<file path="src/rtl/pc_sequencer.sv">
// Fetch/execute sequencer for the RV32I core: owns the architectural PC and holds
// each fetched instruction stable until the datapath reports completion.
//
// state | meaning
// IDLE  | one cycle after reset release, nothing requested
// FETCH | imem_req high at PC, waiting for grant
// WAIT  | granted, waiting for read data
// EXEC  | instruction held and valid, waiting for exec_done
module pc_sequencer #(
    parameter int              XLEN     = 32,
    parameter logic [XLEN-1:0] RESET_PC = '0,
    parameter logic [XLEN-1:0] TRAP_PC  = XLEN'(32'h0000_0100)
) (
    input  logic            clk,
    input  logic            rst_n,
    input  logic [1:0]      PCSrc,
    input  logic [XLEN-1:0] PCTarget,
    input  logic [XLEN-1:0] JalrTarget,
    input  logic            exec_done,
    output logic            imem_req,
    output logic [XLEN-1:0] imem_addr,
    input  logic            imem_gnt,
    input  logic            imem_rvalid,
    input  logic [31:0]     imem_rdata,
    output logic [XLEN-1:0] PC,
    output logic [XLEN-1:0] PCPlus4,
    output logic [31:0]     Instr,
    output logic            instr_valid,
    output logic            trap,
    output logic [XLEN-1:0] trap_epc
);

    localparam logic [31:0] NOP = 32'h0000_0013;

    typedef enum logic [1:0] {
        S_IDLE  = 2'd0,
        S_FETCH = 2'd1,
        S_WAIT  = 2'd2,
        S_EXEC  = 2'd3
    } state_t;

    state_t          r_state;
    logic [XLEN-1:0] r_pc;
    logic [31:0]     r_instr;
    logic            r_req;
    logic            r_valid;
    logic            r_trap;
    logic [XLEN-1:0] r_epc;

    logic [XLEN-1:0] w_pc_plus4;
    logic [XLEN-1:0] w_pc_next;
    logic            w_misaligned;

    assign w_pc_plus4 = r_pc + XLEN'(4);

    // PCSrc 11 is reserved and behaves as sequential flow.
    always_comb begin
        w_pc_next = w_pc_plus4;
        case (PCSrc)
            2'b01:   w_pc_next = PCTarget;
            2'b10:   w_pc_next = {JalrTarget[XLEN-1:1], 1'b0};
            default: w_pc_next = w_pc_plus4;
        endcase
    end

    // Without the C extension any target with bit1 set is misaligned.
    assign w_misaligned = w_pc_next[1];

    always_ff @(posedge clk or negedge rst_n) begin
        if (!rst_n) begin
            r_state <= S_IDLE;
            r_pc    <= RESET_PC;
            r_instr <= NOP;
            r_req   <= 1'b0;
            r_valid <= 1'b0;
            r_trap  <= 1'b0;
            r_epc   <= '0;
        end else begin
            r_trap <= 1'b0;
            case (r_state)
                S_IDLE: begin
                    r_state <= S_FETCH;
                    r_req   <= 1'b1;
                end
                S_FETCH: begin
                    // rvalid without gnt is a stale response and is dropped.
                    if (imem_gnt) begin
                        r_req <= 1'b0;
                        if (imem_rvalid) begin
                            r_instr <= imem_rdata;
                            r_valid <= 1'b1;
                            r_state <= S_EXEC;
                        end else begin
                            r_state <= S_WAIT;
                        end
                    end
                end
                S_WAIT: begin
                    if (imem_rvalid) begin
                        r_instr <= imem_rdata;
                        r_valid <= 1'b1;
                        r_state <= S_EXEC;
                    end
                end
                S_EXEC: begin
                    if (exec_done) begin
                        r_valid <= 1'b0;
                        r_req   <= 1'b1;
                        r_state <= S_FETCH;
                        if (w_misaligned) begin
                            r_pc   <= TRAP_PC;
                            r_epc  <= r_pc;
                            r_trap <= 1'b1;
                        end else begin
                            r_pc <= w_pc_next;
                        end
                    end
                end
                default: begin
                    r_state <= S_IDLE;
                    r_req   <= 1'b0;
                    r_valid <= 1'b0;
                end
            endcase
        end
    end

    assign imem_req    = r_req;
    assign imem_addr   = r_pc;
    assign PC          = r_pc;
    assign PCPlus4     = w_pc_plus4;
    assign Instr       = r_instr;
    assign instr_valid = r_valid;
    assign trap        = r_trap;
    assign trap_epc    = r_epc;

endmodule
</file>
<file path="config.mk">
export PLATFORM = asap7
export DESIGN_NAME = pc_sequencer
export DESIGN_NICKNAME = d
export VERILOG_FILES = /design/src/rtl/pc_sequencer.sv
export SDC_FILE = /design/constraint.sdc
export NUM_CORES = 1
export LEC_CHECK = 0
export BUFFER_PORTS_ARGS = -buffer_cell BUFx2_ASAP7_75t_R
export CAP_MARGIN = 15
export CORE_ASPECT_RATIO = 1.1
export CORE_MARGIN = 1
export CORE_UTILIZATION = 32
export CORNER = TC
export DETAILED_ROUTE_END_ITERATION = 7
export GPL_ROUTABILITY_DRIVEN = 0
export GPL_TIMING_DRIVEN = 0
export PLACE_DENSITY = 0.58
export SYNTH_ARGS = -nofsm -noshare
export SYNTH_HDL_FRONTEND = slang
export SYNTH_SLANG_ARGS = --single-unit
export TNS_END_PERCENT = 100
</file>
<file path="constraint.sdc">
# times in ps, capacitances in fF
create_clock -name clk -period 585 [get_ports clk]
set_input_delay 117 -clock clk [delete_from_list [all_inputs] [get_ports clk]]
set_output_delay 117 -clock clk [all_outputs]
set_load 10 [all_outputs]
</file>
==> impl_summary.txt, run 1 <==
----------------------------------------------------
[Critical path]
  Crit Path Class ... reg2out
  CP arrival ... 424 ps
  CP startpoint kind ... flop
  Largest fanout of any net on the critical path ... 10
  Critical path capture point type ... output pin
  Data required, critical path ... 468 ps

[Synthesis]
  Portion of synthesized cell area occupied by the leading cell type ... 44.53%
  Mapped cell area ... 84.27 um^2
  Number of synthesis warnings ... 1
  Number of distinct library cells after synthesis ... 34
  Most used flip-flop cell after synthesis ... DFFASRHQNx1
  Cells after synthesis ... 620
  Total of flip-flops plus latches after synthesis ... 99
  Async set-reset flop share out of synthesis ... 100.0%
  Area contributors post-synth ... DFFASRHQNx1 45%, OA21x2 8.6%, BUFx2 5.6%
  Seq/Total Area, Yosys ... 44.53%
  Syn Area/Cell ... 0.1359 um^2
  Cell type with the highest aggregate area in the netlist ... DFFASRHQNx1

[Timing]
  Slew of the pin with the lowest slew margin ... 102.4 ps
  Total of endpoints with negative setup slack in the final report ... 0
  Fin. max-slew vios ... 0
  Highest Clock Rate ... 1.849 GHz
  Ratio of final minimum period to clock period ... 92.46%
  Hold Vio Cnt, Final ... 0
  Unrepaired setup endpoints after global routing ... no
  Final Skew ... 6.124 ps
  Sum Neg Setup Slack ... 0 ps
  Final critical delay including setup and external delays ... 540.9 ps
  Max transition margin ... 68.00%

[Pwr]
  Maximum vdd ir drop ... 6.668 mV
  Static leakage ... 83.45 nW
  Power per cell area ... 14410 nW/um^2

[Finish]
  Share of post-route cells with drive strength above 1 ... 51.20%
  Post-synthesis to final-layout area growth ... 35.73%
  Final net count ... 1096
  Area of combinational cells with multiple inputs ... 36.76 um^2
  Sequential cell area in the final layout ... 37.53 um^2
  Filler instances ... 1495
  Ant diodes ... 0
  Final Cell Area ... 114.4 um^2

[Route]
  First-pass iteration count of the detailed router ... 5
  Detailed router's first-iteration violation count ... 112
  Routed length on M2 ... 982 um
  Routed wl M3 ... 1207 um
  Wire length after detailed routing ... 2645 um
  Drc violations ... 0
  M4 WL post-DR ... 337 um
  Number of vias in the routed layout ... 7260
  Average wire length per cell after detail routing ... 2.357 um
  Number of routed nets with antenna violations ... 0
  Routed via count divided by cell count ... 6.471

[Global route]
  Via count of the first global-routing pass ... 6680
  Total Routing Usage GR ... 9.494%
  Largest net degree at the start of global routing ... 37
  Wire length of the first global-routing pass ... 3895 um
  Residual overflow from global routing ... 0

[Floorplan]
  Placement row count ... 62
  Die area ... 332.3 um^2
  Overall die width ... 17.47 um
  Die Height ... 19.02 um
  Core Area ... 258.5 um^2
  Initial core utilization ... 32.60%
  Total I/O pin count ... 266

[Clock network]
  Number of buffers inserted to repair setup after CTS ... 0
  Maximum clock insertion buffer count ... 2
  Cts repair resizes ... 0
  Worst skew pair latency ... 70 ps
  Clock root cell ... BUFx4
  Clock Sink Count ... 99
  Number of buffers inserted by hold repair at cts ... 0
  Level count of the clock H-tree ... 3
  Total CTS buffers ... 9
  CTS tree ... built
  Post-CTS clock slew at the launch and capture registers of the worst setup and hold paths ... 33 ps

[Min path]
  Class of the most critical hold timing path ... in2async

[Job]
  Max-cap violations ... 0

[Placement]
  Port bufs ... 259
  Cell area after placement ... 112.0 um^2
  HPWL after DPL ... 2082 um

[Status]
  Result of the run ... completed

----------------------------------------------------
area by class of cell:
class | instances | area share [%]
sequential | 99 | 32.81
multi-input combinational | 342 | 32.14
timing repair buffer | 261 | 17.18
buffer | 68 | 4.474
inverter | 109 | 4.181
tie | 103 | 3.939
tap | 124 | 3.161
clock inverter | 6 | 1.134
clock buffer | 10 | 0.9815
layer usage:
layer / part of all wire [%] / global-route usage (%) / vias up
M2: 37 / 21.33 / 3927
M3: 46 / 17.97 / 522
M6: 0 / 0 / 0
M4: 13 / 4.462 / 136
M7: 0 / 0 / -
M5: 4.5 / 3.055 / 2
M1: - / - / 2673
state kept, by name, summed over array words and instances, names as in the netlist:
| name | flops |
|---|---|
| r_state | 2 |
| Instr | 32 |
| trap_epc | 31 |
| trap | 1 |
| instr_valid | 1 |
| PC | 31 |
| imem_req | 1 |
report_power, final:
| group | internal, W | switching, W | total (W) |
|---|---|---|---|
| registers | 0.000333 | 0.0000690 | 0.000402 |
| clock network | 0.0000425 | 0.0000799 | 0.000122 |
| logic | 0.000333 | 0.000791 | 0.00112 |
final timing paths:
check / from / to / slack (ps) / cells after the start
worst max register to register: r_state[1]$_DFFE_PN0P_ / PC[6]$_DFFE_PN0P_ / 213 / 7
worst max-delay path: PC[2]$_DFFE_PN0P_ / PCPlus4[31] / 44 / 8
min in group clk: PC[0]$_DFFE_PN0P_ / PC[0]$_DFFE_PN0P_ / 56 / 1
worst min register to register: PC[0]$_DFFE_PN0P_ / PC[0]$_DFFE_PN0P_ / 56 / 1
max in group asynchronous: rst_n / trap_epc[0]$_DFFE_PN0P_ / 399 / 3
worst min-delay path: rst_n / Instr[22]$_DFFE_PN0P_ / 54 / 1
synthesized netlist by cell type (17+ instances only):
master and instances:
AO21x1 24, AO22x1 21, NAND2x1 38, AND2x2 17
XNOR2x2 19, OR3x1 18, OA21x2 71, BUFx2 65
OR2x2 38, DFFASRHQNx1 99, INVx1 108
per-stage QoR:
stage	setup slack (ps)	power [W]	util [%]	hold slack, ps	cells
after floorplan	117.3	0.001295	-	55.43	721
after global placement	126.4	0.001536	43.01	57.44	1104
after detailed placement	126.9	0.001539	43.31	57.34	1106
after CTS	43.67	0.001660	44.24	51.75	1122
after global routing	30.71	0.001697	44.24	49.34	1122
final	44.12	0.001648	44.24	54.26	1122
cell families after synthesis:
kind of cell	count (synthesis)	share of synthesized area, %
AO/OA/AOI/OAI	174	23.70
XOR/XNOR	21	4.014
buffers and inverters	177	11.75
flip-flops	99	44.53
other	2	0.1038
AND/OR/NAND/NOR	147	15.90
cells in the final DEF, fill, tap and decap left out, types with 3 or more instances in the layout:
| master | instances |
|---|---|
| OR4x1 | 8 |
| OA21x2 | 71 |
| OA211x2 | 5 |
| AND3x1 | 9 |
| AND2x2 | 17 |
| AND4x1 | 3 |
| OR4x2 | 4 |
| OR5x1 | 3 |
| DFFASRHQNx1 | 99 |
| OAI21x1 | 10 |
| AOI22x1 | 5 |
| BUFx2 | 323 |
| AO22x1 | 21 |
| INVx1 | 108 |
| AO21x1 | 24 |
| AO222x2 | 10 |
| NOR2x1 | 6 |
| TIEHIx1 | 99 |
| OAI22x1 | 3 |
| BUFx4 | 9 |
| OR2x2 | 38 |
| TIELOx1 | 4 |
| NAND2x1 | 38 |
| AOI21x1 | 6 |
| XNOR2x2 | 19 |
| AO221x1 | 10 |
| OR3x1 | 18 |
| AO32x1 | 9 |
worst max-delay path: stages, from the launching register on:
cell         delay [ps]
DFFASRHQNx1          82
OR3x1                37
BUFx3                28
OR3x1                34
BUFx6f               23
BUFx6f               25
OR4x1                49
XNOR2x2              34
BUFx2                36
Note: power is estimated with default switching activity, not from simulation.
==> run 2, diff against run 1 <==
- GPL_TIMING_DRIVEN: 0 -> 1
==> impl_summary.txt, run 2 (synthesis gave the netlist of run 1 again) <==
----------------------------------------------------
[Status]
  Result of the run ... completed

[Critical path]
  Largest fanout of any net on the critical path ... 18
  Crit Path Class ... reg2out
  Data required, critical path ... 468 ps
  CP startpoint kind ... flop
  Critical path capture point type ... output pin
  CP arrival ... 434 ps

[Finish]
  Filler instances ... 1437
  Final Cell Area ... 108.6 um^2
  Final net count ... 1033
  Flip-flop count of the largest register after layout ... 32
  Post-synthesis to final-layout area growth ... 28.84%
  Ant diodes ... 0
  Commonest non-fill, non-tap cell in the layout ... BUFx2
  Finished Core Util ... 42.00%
  Share of post-route cells with drive strength above 1 ... 48.02%
  Commonest cells after routing, fill and taps aside ... 260 x BUFx2, 108 x INVx1, 99 x DFFASRHQNx1, 99 x TIEHIx1, 71 x OA21x2

[Timing]
  Final critical delay including setup and external delays ... 551.0 ps
  Final hold slack ... 57.47 ps
  Highest Clock Rate ... 1.815 GHz
  Hold Vio Cnt, Final ... 0
  Slew of the pin with the lowest slew margin ... 244.5 ps
  Fin. max-slew vios ... 0
  Total of endpoints with negative setup slack in the final report ... 0
  Final Skew ... 5.978 ps
  Ratio of final minimum period to clock period ... 94.19%
  Unrepaired setup endpoints after global routing ... no
  Sum Neg Setup Slack ... 0 ps
  Max transition margin ... 23.59%

[Clock network]
  CTS tree ... built
  Clock root cell ... BUFx4
  Clock Sink Count ... 99
  Post-CTS clock slew at the launch and capture registers of the worst setup and hold paths ... 31 ps
  Level count of the clock H-tree ... 3
  Number of buffers inserted to repair setup after CTS ... 0
  Cts repair resizes ... 0
  Maximum clock insertion buffer count ... 2
  Number of buffers inserted by hold repair at cts ... 0
  Worst skew pair latency ... 69 ps
  Total CTS buffers ... 9

[Route]
  Top routing layer in use ... M5
  First-pass iteration count of the detailed router ... 4
  Drc violations ... 0
  Average wire length per cell after detail routing ... 2.324 um
  Routed via count divided by cell count ... 6.608
  Routed wl M3 ... 1107 um
  Number of routed nets with antenna violations ... 0
  Wire length after detailed routing ... 2461 um
  Number of vias in the routed layout ... 6998
  Detailed router's first-iteration violation count ... 171
  M4 WL post-DR ... 320 um
  Routed length on M2 ... 918 um

[Global route]
  Residual overflow from global routing ... 0
  Largest net degree at the start of global routing ... 66
  Via count of the first global-routing pass ... 6516
  Wire length of the first global-routing pass ... 3646 um
  Total Routing Usage GR ... 8.820%

[Job]
  Max-cap violations ... 0

[Pwr]
  Maximum vdd ir drop ... 6.305 mV
  Power per cell area ... 14800 nW/um^2
  Total Power ... 0.001607 W
  Static leakage ... 76.27 nW

[Floorplan]
  Overall die width ... 17.47 um
  Total I/O pin count ... 266
  Core Area ... 258.5 um^2
  Placement row count ... 62
  Die area ... 332.3 um^2
  Initial core utilization ... 32.60%
  Die Height ... 19.02 um

[Min path]
  Class of the most critical hold timing path ... reg2reg

[Placement]
  Cell area after placement ... 106.8 um^2
  HPWL after DPL ... 1856 um
  Port bufs ... 260

----------------------------------------------------
==> run 2: final timing paths <==
| kind | start | end | slack (ps) | depth (start not counted) |
|---|---|---|---|---|
| worst max-delay path | PC[2]$_DFFE_PN0P_ | PCPlus4[16] | 34 | 5 |
| worst max register to register | r_state[1]$_DFFE_PN0P_ | trap_epc[3]$_DFFE_PN0P_ | 217 | 6 |
| min in group asynchronous | rst_n | Instr[22]$_DFFE_PN0P_ | 73 | 1 |
| worst min register to register | PC[0]$_DFFE_PN0P_ | PC[0]$_DFFE_PN0P_ | 57 | 1 |
| worst min-delay path | PC[0]$_DFFE_PN0P_ | PC[0]$_DFFE_PN0P_ | 57 | 1 |
| max in group asynchronous | rst_n | PC[9]$_DFFE_PN0P_ | 389 | 2 |
==> run 2: worst max-delay path, cell delays in order (launching register included) <==
cell	delay [ps]
DFFASRHQNx1	79
OR3x1	67
OR3x2	78
OR4x2	63
XNOR2x2	32
BUFx2	37
==> run 2: per-layer routing <==
layer,vias to the layer above,GRT usage [%]
M1,2547,-
M5,0,3.007
M4,131,5.018
M2,3856,19.49
M6,0,0
M7,-,0
M3,464,16.17
==> run 2: report_power, final <==
group	leakage [nW]	switching, W	total (W)	internal, W
Sequential	17.5	0.0000681	0.000401	0.000333
Combinational	56.5	0.000781	0.00109	0.000305
Clock	2.17	0.0000728	0.000119	0.0000466
==> run 2: layout make-up <==
type,count,area [um^2],area share [%]
multi-input combinational,342,36.77,33.87
timing repair buffer,266,19.61,18.06
tie,103,4.505,4.149
sequential,99,37.53,34.56
tap,124,3.616,3.330
clock buffer,12,1.371,1.262
inverter,109,4.782,4.404
clock inverter,4,0.3937,0.3626
==> run 2: through the flow <==
stage	instances	setup WS (ps)
6_report	1059	34.02
5_1_grt	1059	20.18
4_1_cts	1059	13.10
3_5_place_dp	1043	94.35
3_3_place_gp	1043	94.98
2_1_floorplan	721	117.3
==> run 3, diff against run 2 <==
- CORE_UTILIZATION: 32 -> 45
- PLACE_DENSITY: 0.58 -> 0.76
==> impl_summary.txt, run 3 (synthesis gave the netlist of run 1 again) <==
----------------------------------------------------
[Pwr]
  Power share of the combinational group ... 67.8%
  Sequential Power Share ... 25.1%
  Internal cell power ... 0.0006740 W
  Maximum vdd ir drop ... 4.822 mV
  Static leakage ... 75.77 nW
  Total Power ... 0.001598 W
  Power per cell area ... 14770 nW/um^2
  Portion of total power attributed to the clock network ... 7.1%
  Switching share of total power ... 57.81%
  Switching power ... 0.0009235 W

[Status]
  Result of the run ... completed

[Route]
  Number of routed nets with antenna violations ... 0
  Routed via count divided by cell count ... 6.676
  Number of vias in the routed layout ... 6936
  Wire length after detailed routing ... 2226 um
  First-pass iteration count of the detailed router ... 4
  Average wire length per cell after detail routing ... 2.142 um
  Detailed router's first-iteration violation count ... 200
  Drc violations ... 0

[Finish]
  Share of post-route cells with drive strength above 1 ... 47.91%
  Commonest non-fill, non-tap cell in the layout ... BUFx2
  Final net count ... 1033
  Commonest cells after routing, fill and taps aside ... 259 x BUFx2, 108 x INVx1, 99 x DFFASRHQNx1, 99 x TIEHIx1, 71 x OA21x2
  Ant diodes ... 0
  Post-synthesis to final-layout area growth ... 28.37%
  Flip-flop count of the largest register after layout ... 32
  Filler instances ... 1048

[Clock network]
  Number of buffers inserted to repair setup after CTS ... 0
  Number of buffers inserted by hold repair at cts ... 0
  Worst skew pair latency ... 68 ps
  Clock Sink Count ... 99
  Maximum clock insertion buffer count ... 2
  Post-CTS clock slew at the launch and capture registers of the worst setup and hold paths ... 32 ps
  Clock root cell ... BUFx4
  Total CTS buffers ... 9
  CTS tree ... built
  Level count of the clock H-tree ... 3
  Cts repair resizes ... 0

[Critical path]
  Data required, critical path ... 468 ps
  Worst flop-to-flop path endpoint ... PC[23]$_DFFE_PN0P_
  Largest fanout of any net on the critical path ... 18
  Top cell by count, worst path ... OR3x1
  Slowest cell on crit path ... OR3x1
  Crit Path Class ... reg2out
  Worst path max stage delay ... 93 ps
  Logic depth of the worst register-to-register path ... 5
  Critical path capture point type ... output pin
  Flop2flop setup slack ... 209 ps
  CP startpoint kind ... flop
  CP arrival ... 449 ps
  Worst reg2reg path startpoint ... PC[2]$_DFFE_PN0P_
  Cell-by-cell trace of the critical path ... OR3x1, OR3x1, OR4x1, XNOR2x2, BUFx2

[Placement]
  Port bufs ... 260
  HPWL after DPL ... 1685 um

[Timing]
  Sum Neg Setup Slack ... 0 ps
  Final critical delay including setup and external delays ... 565.7 ps
  Highest Clock Rate ... 1.768 GHz
  Slew of the pin with the lowest slew margin ... 230.4 ps
  Unrepaired setup endpoints after global routing ... no
  Ratio of final minimum period to clock period ... 96.70%
  Fin. max-slew vios ... 0
  Max transition margin ... 27.99%
  Final Skew ... 5.140 ps
  Hold Vio Cnt, Final ... 0
  Total of endpoints with negative setup slack in the final report ... 0

[Global route]
  Residual overflow from global routing ... 0
  Total Routing Usage GR ... 10.89%
  Wire length of the first global-routing pass ... 3387 um
  Via count of the first global-routing pass ... 6425
  Largest net degree at the start of global routing ... 68

[Floorplan]
  Initial core utilization ... 46.12%
  Overall die width ... 15.05 um
  Total I/O pin count ... 266
  Placement row count ... 52
  Die Height ... 16.35 um
  Core Area ... 182.7 um^2
  Die area ... 246.0 um^2

[Job]
  Max-cap violations ... 0

[Min path]
  Min-Delay Endpoint ... PC[0]$_DFFE_PN0P_
  HP Start ... PC[0]$_DFFE_PN0P_
  Hold Path Cell Cnt ... 1
  Class of the most critical hold timing path ... reg2reg

----------------------------------------------------
run 3: worst max-delay path by stage:
| stage | start | endpoint | slack (ps) | depth (start not counted) |
|---|---|---|---|---|
| after floorplan | PC[2]$_DFFE_PN0P_ | PCPlus4[31] | 117 | 7 |
| after global placement | PC[2]$_DFFE_PN0P_ | PCPlus4[31] | 103 | 5 |
| after detailed placement | PC[2]$_DFFE_PN0P_ | PCPlus4[31] | 102 | 5 |
| after CTS | PC[2]$_DFFE_PN0P_ | PCPlus4[31] | 21 | 5 |
| after global routing | PC[2]$_DFFE_PN0P_ | PCPlus4[31] | 5 | 5 |
| final | PC[2]$_DFFE_PN0P_ | PCPlus4[31] | 19 | 5 |
run 3: through the flow:
stage | instance area [um^2] | setup slack, ps | utilization (%) | hold WS (ps) | instances
after floorplan | 88.69 | 117.3 | - | 55.43 | 721
after global placement | 106.1 | 103.5 | 58.07 | 57.76 | 1023
after detailed placement | 106.1 | 101.9 | 58.07 | 57.41 | 1023
after CTS | 108.2 | 21.22 | 59.21 | 56.06 | 1039
after global routing | 108.2 | 5.040 | 59.21 | 57.70 | 1039
final | 108.2 | 19.31 | 59.21 | 56.25 | 1039
run 3: power groups by stage:
stage	Sequential [W]	Clock, W	Combinational (W)
3_5_place_dp	0.000407	0	0.00109
3_3_place_gp	0.000406	0	0.00108
6_report	0.000401	0.000113	0.00108
5_1_grt	0.000407	0.000121	0.00111
4_1_cts	0.000401	0.000115	0.00109
2_1_floorplan	0.000403	0	0.000892
run 3: layer usage:
layer / track usage, % / vias up / routed length (um) / share of wire [%]
M1: - / 2546 / - / -
M2: 24.81 / 3631 / 787 / 35
M3: 19.98 / 616 / 965 / 43
M4: 4.630 / 143 / 323 / 15
M5: 4.564 / 0 / 150 / 6.7
M6: 0 / 0 / 0 / 0
M7: 0 / - / 0 / 0
run 3: layout make-up:
type                       instances  area [um^2]  area share [%]
sequential                        99        37.53           34.69
tap                              104        3.033           2.803
timing repair buffer             266        19.49           18.02
clock inverter                     7        1.166           1.078
tie                              103        4.505           4.164
multi-input combinational        342        36.76           33.98
inverter                         109        4.782           4.420
clock buffer                       9       0.9185          0.8491
run 3: critical path: cells and delay by family (launching register included):
family                    cells  cell delay (ps)
buffers and inverters         1               37
xor gates and xnor gates      1               34
and+or+nand+nor               3              225
DFF                           1               79
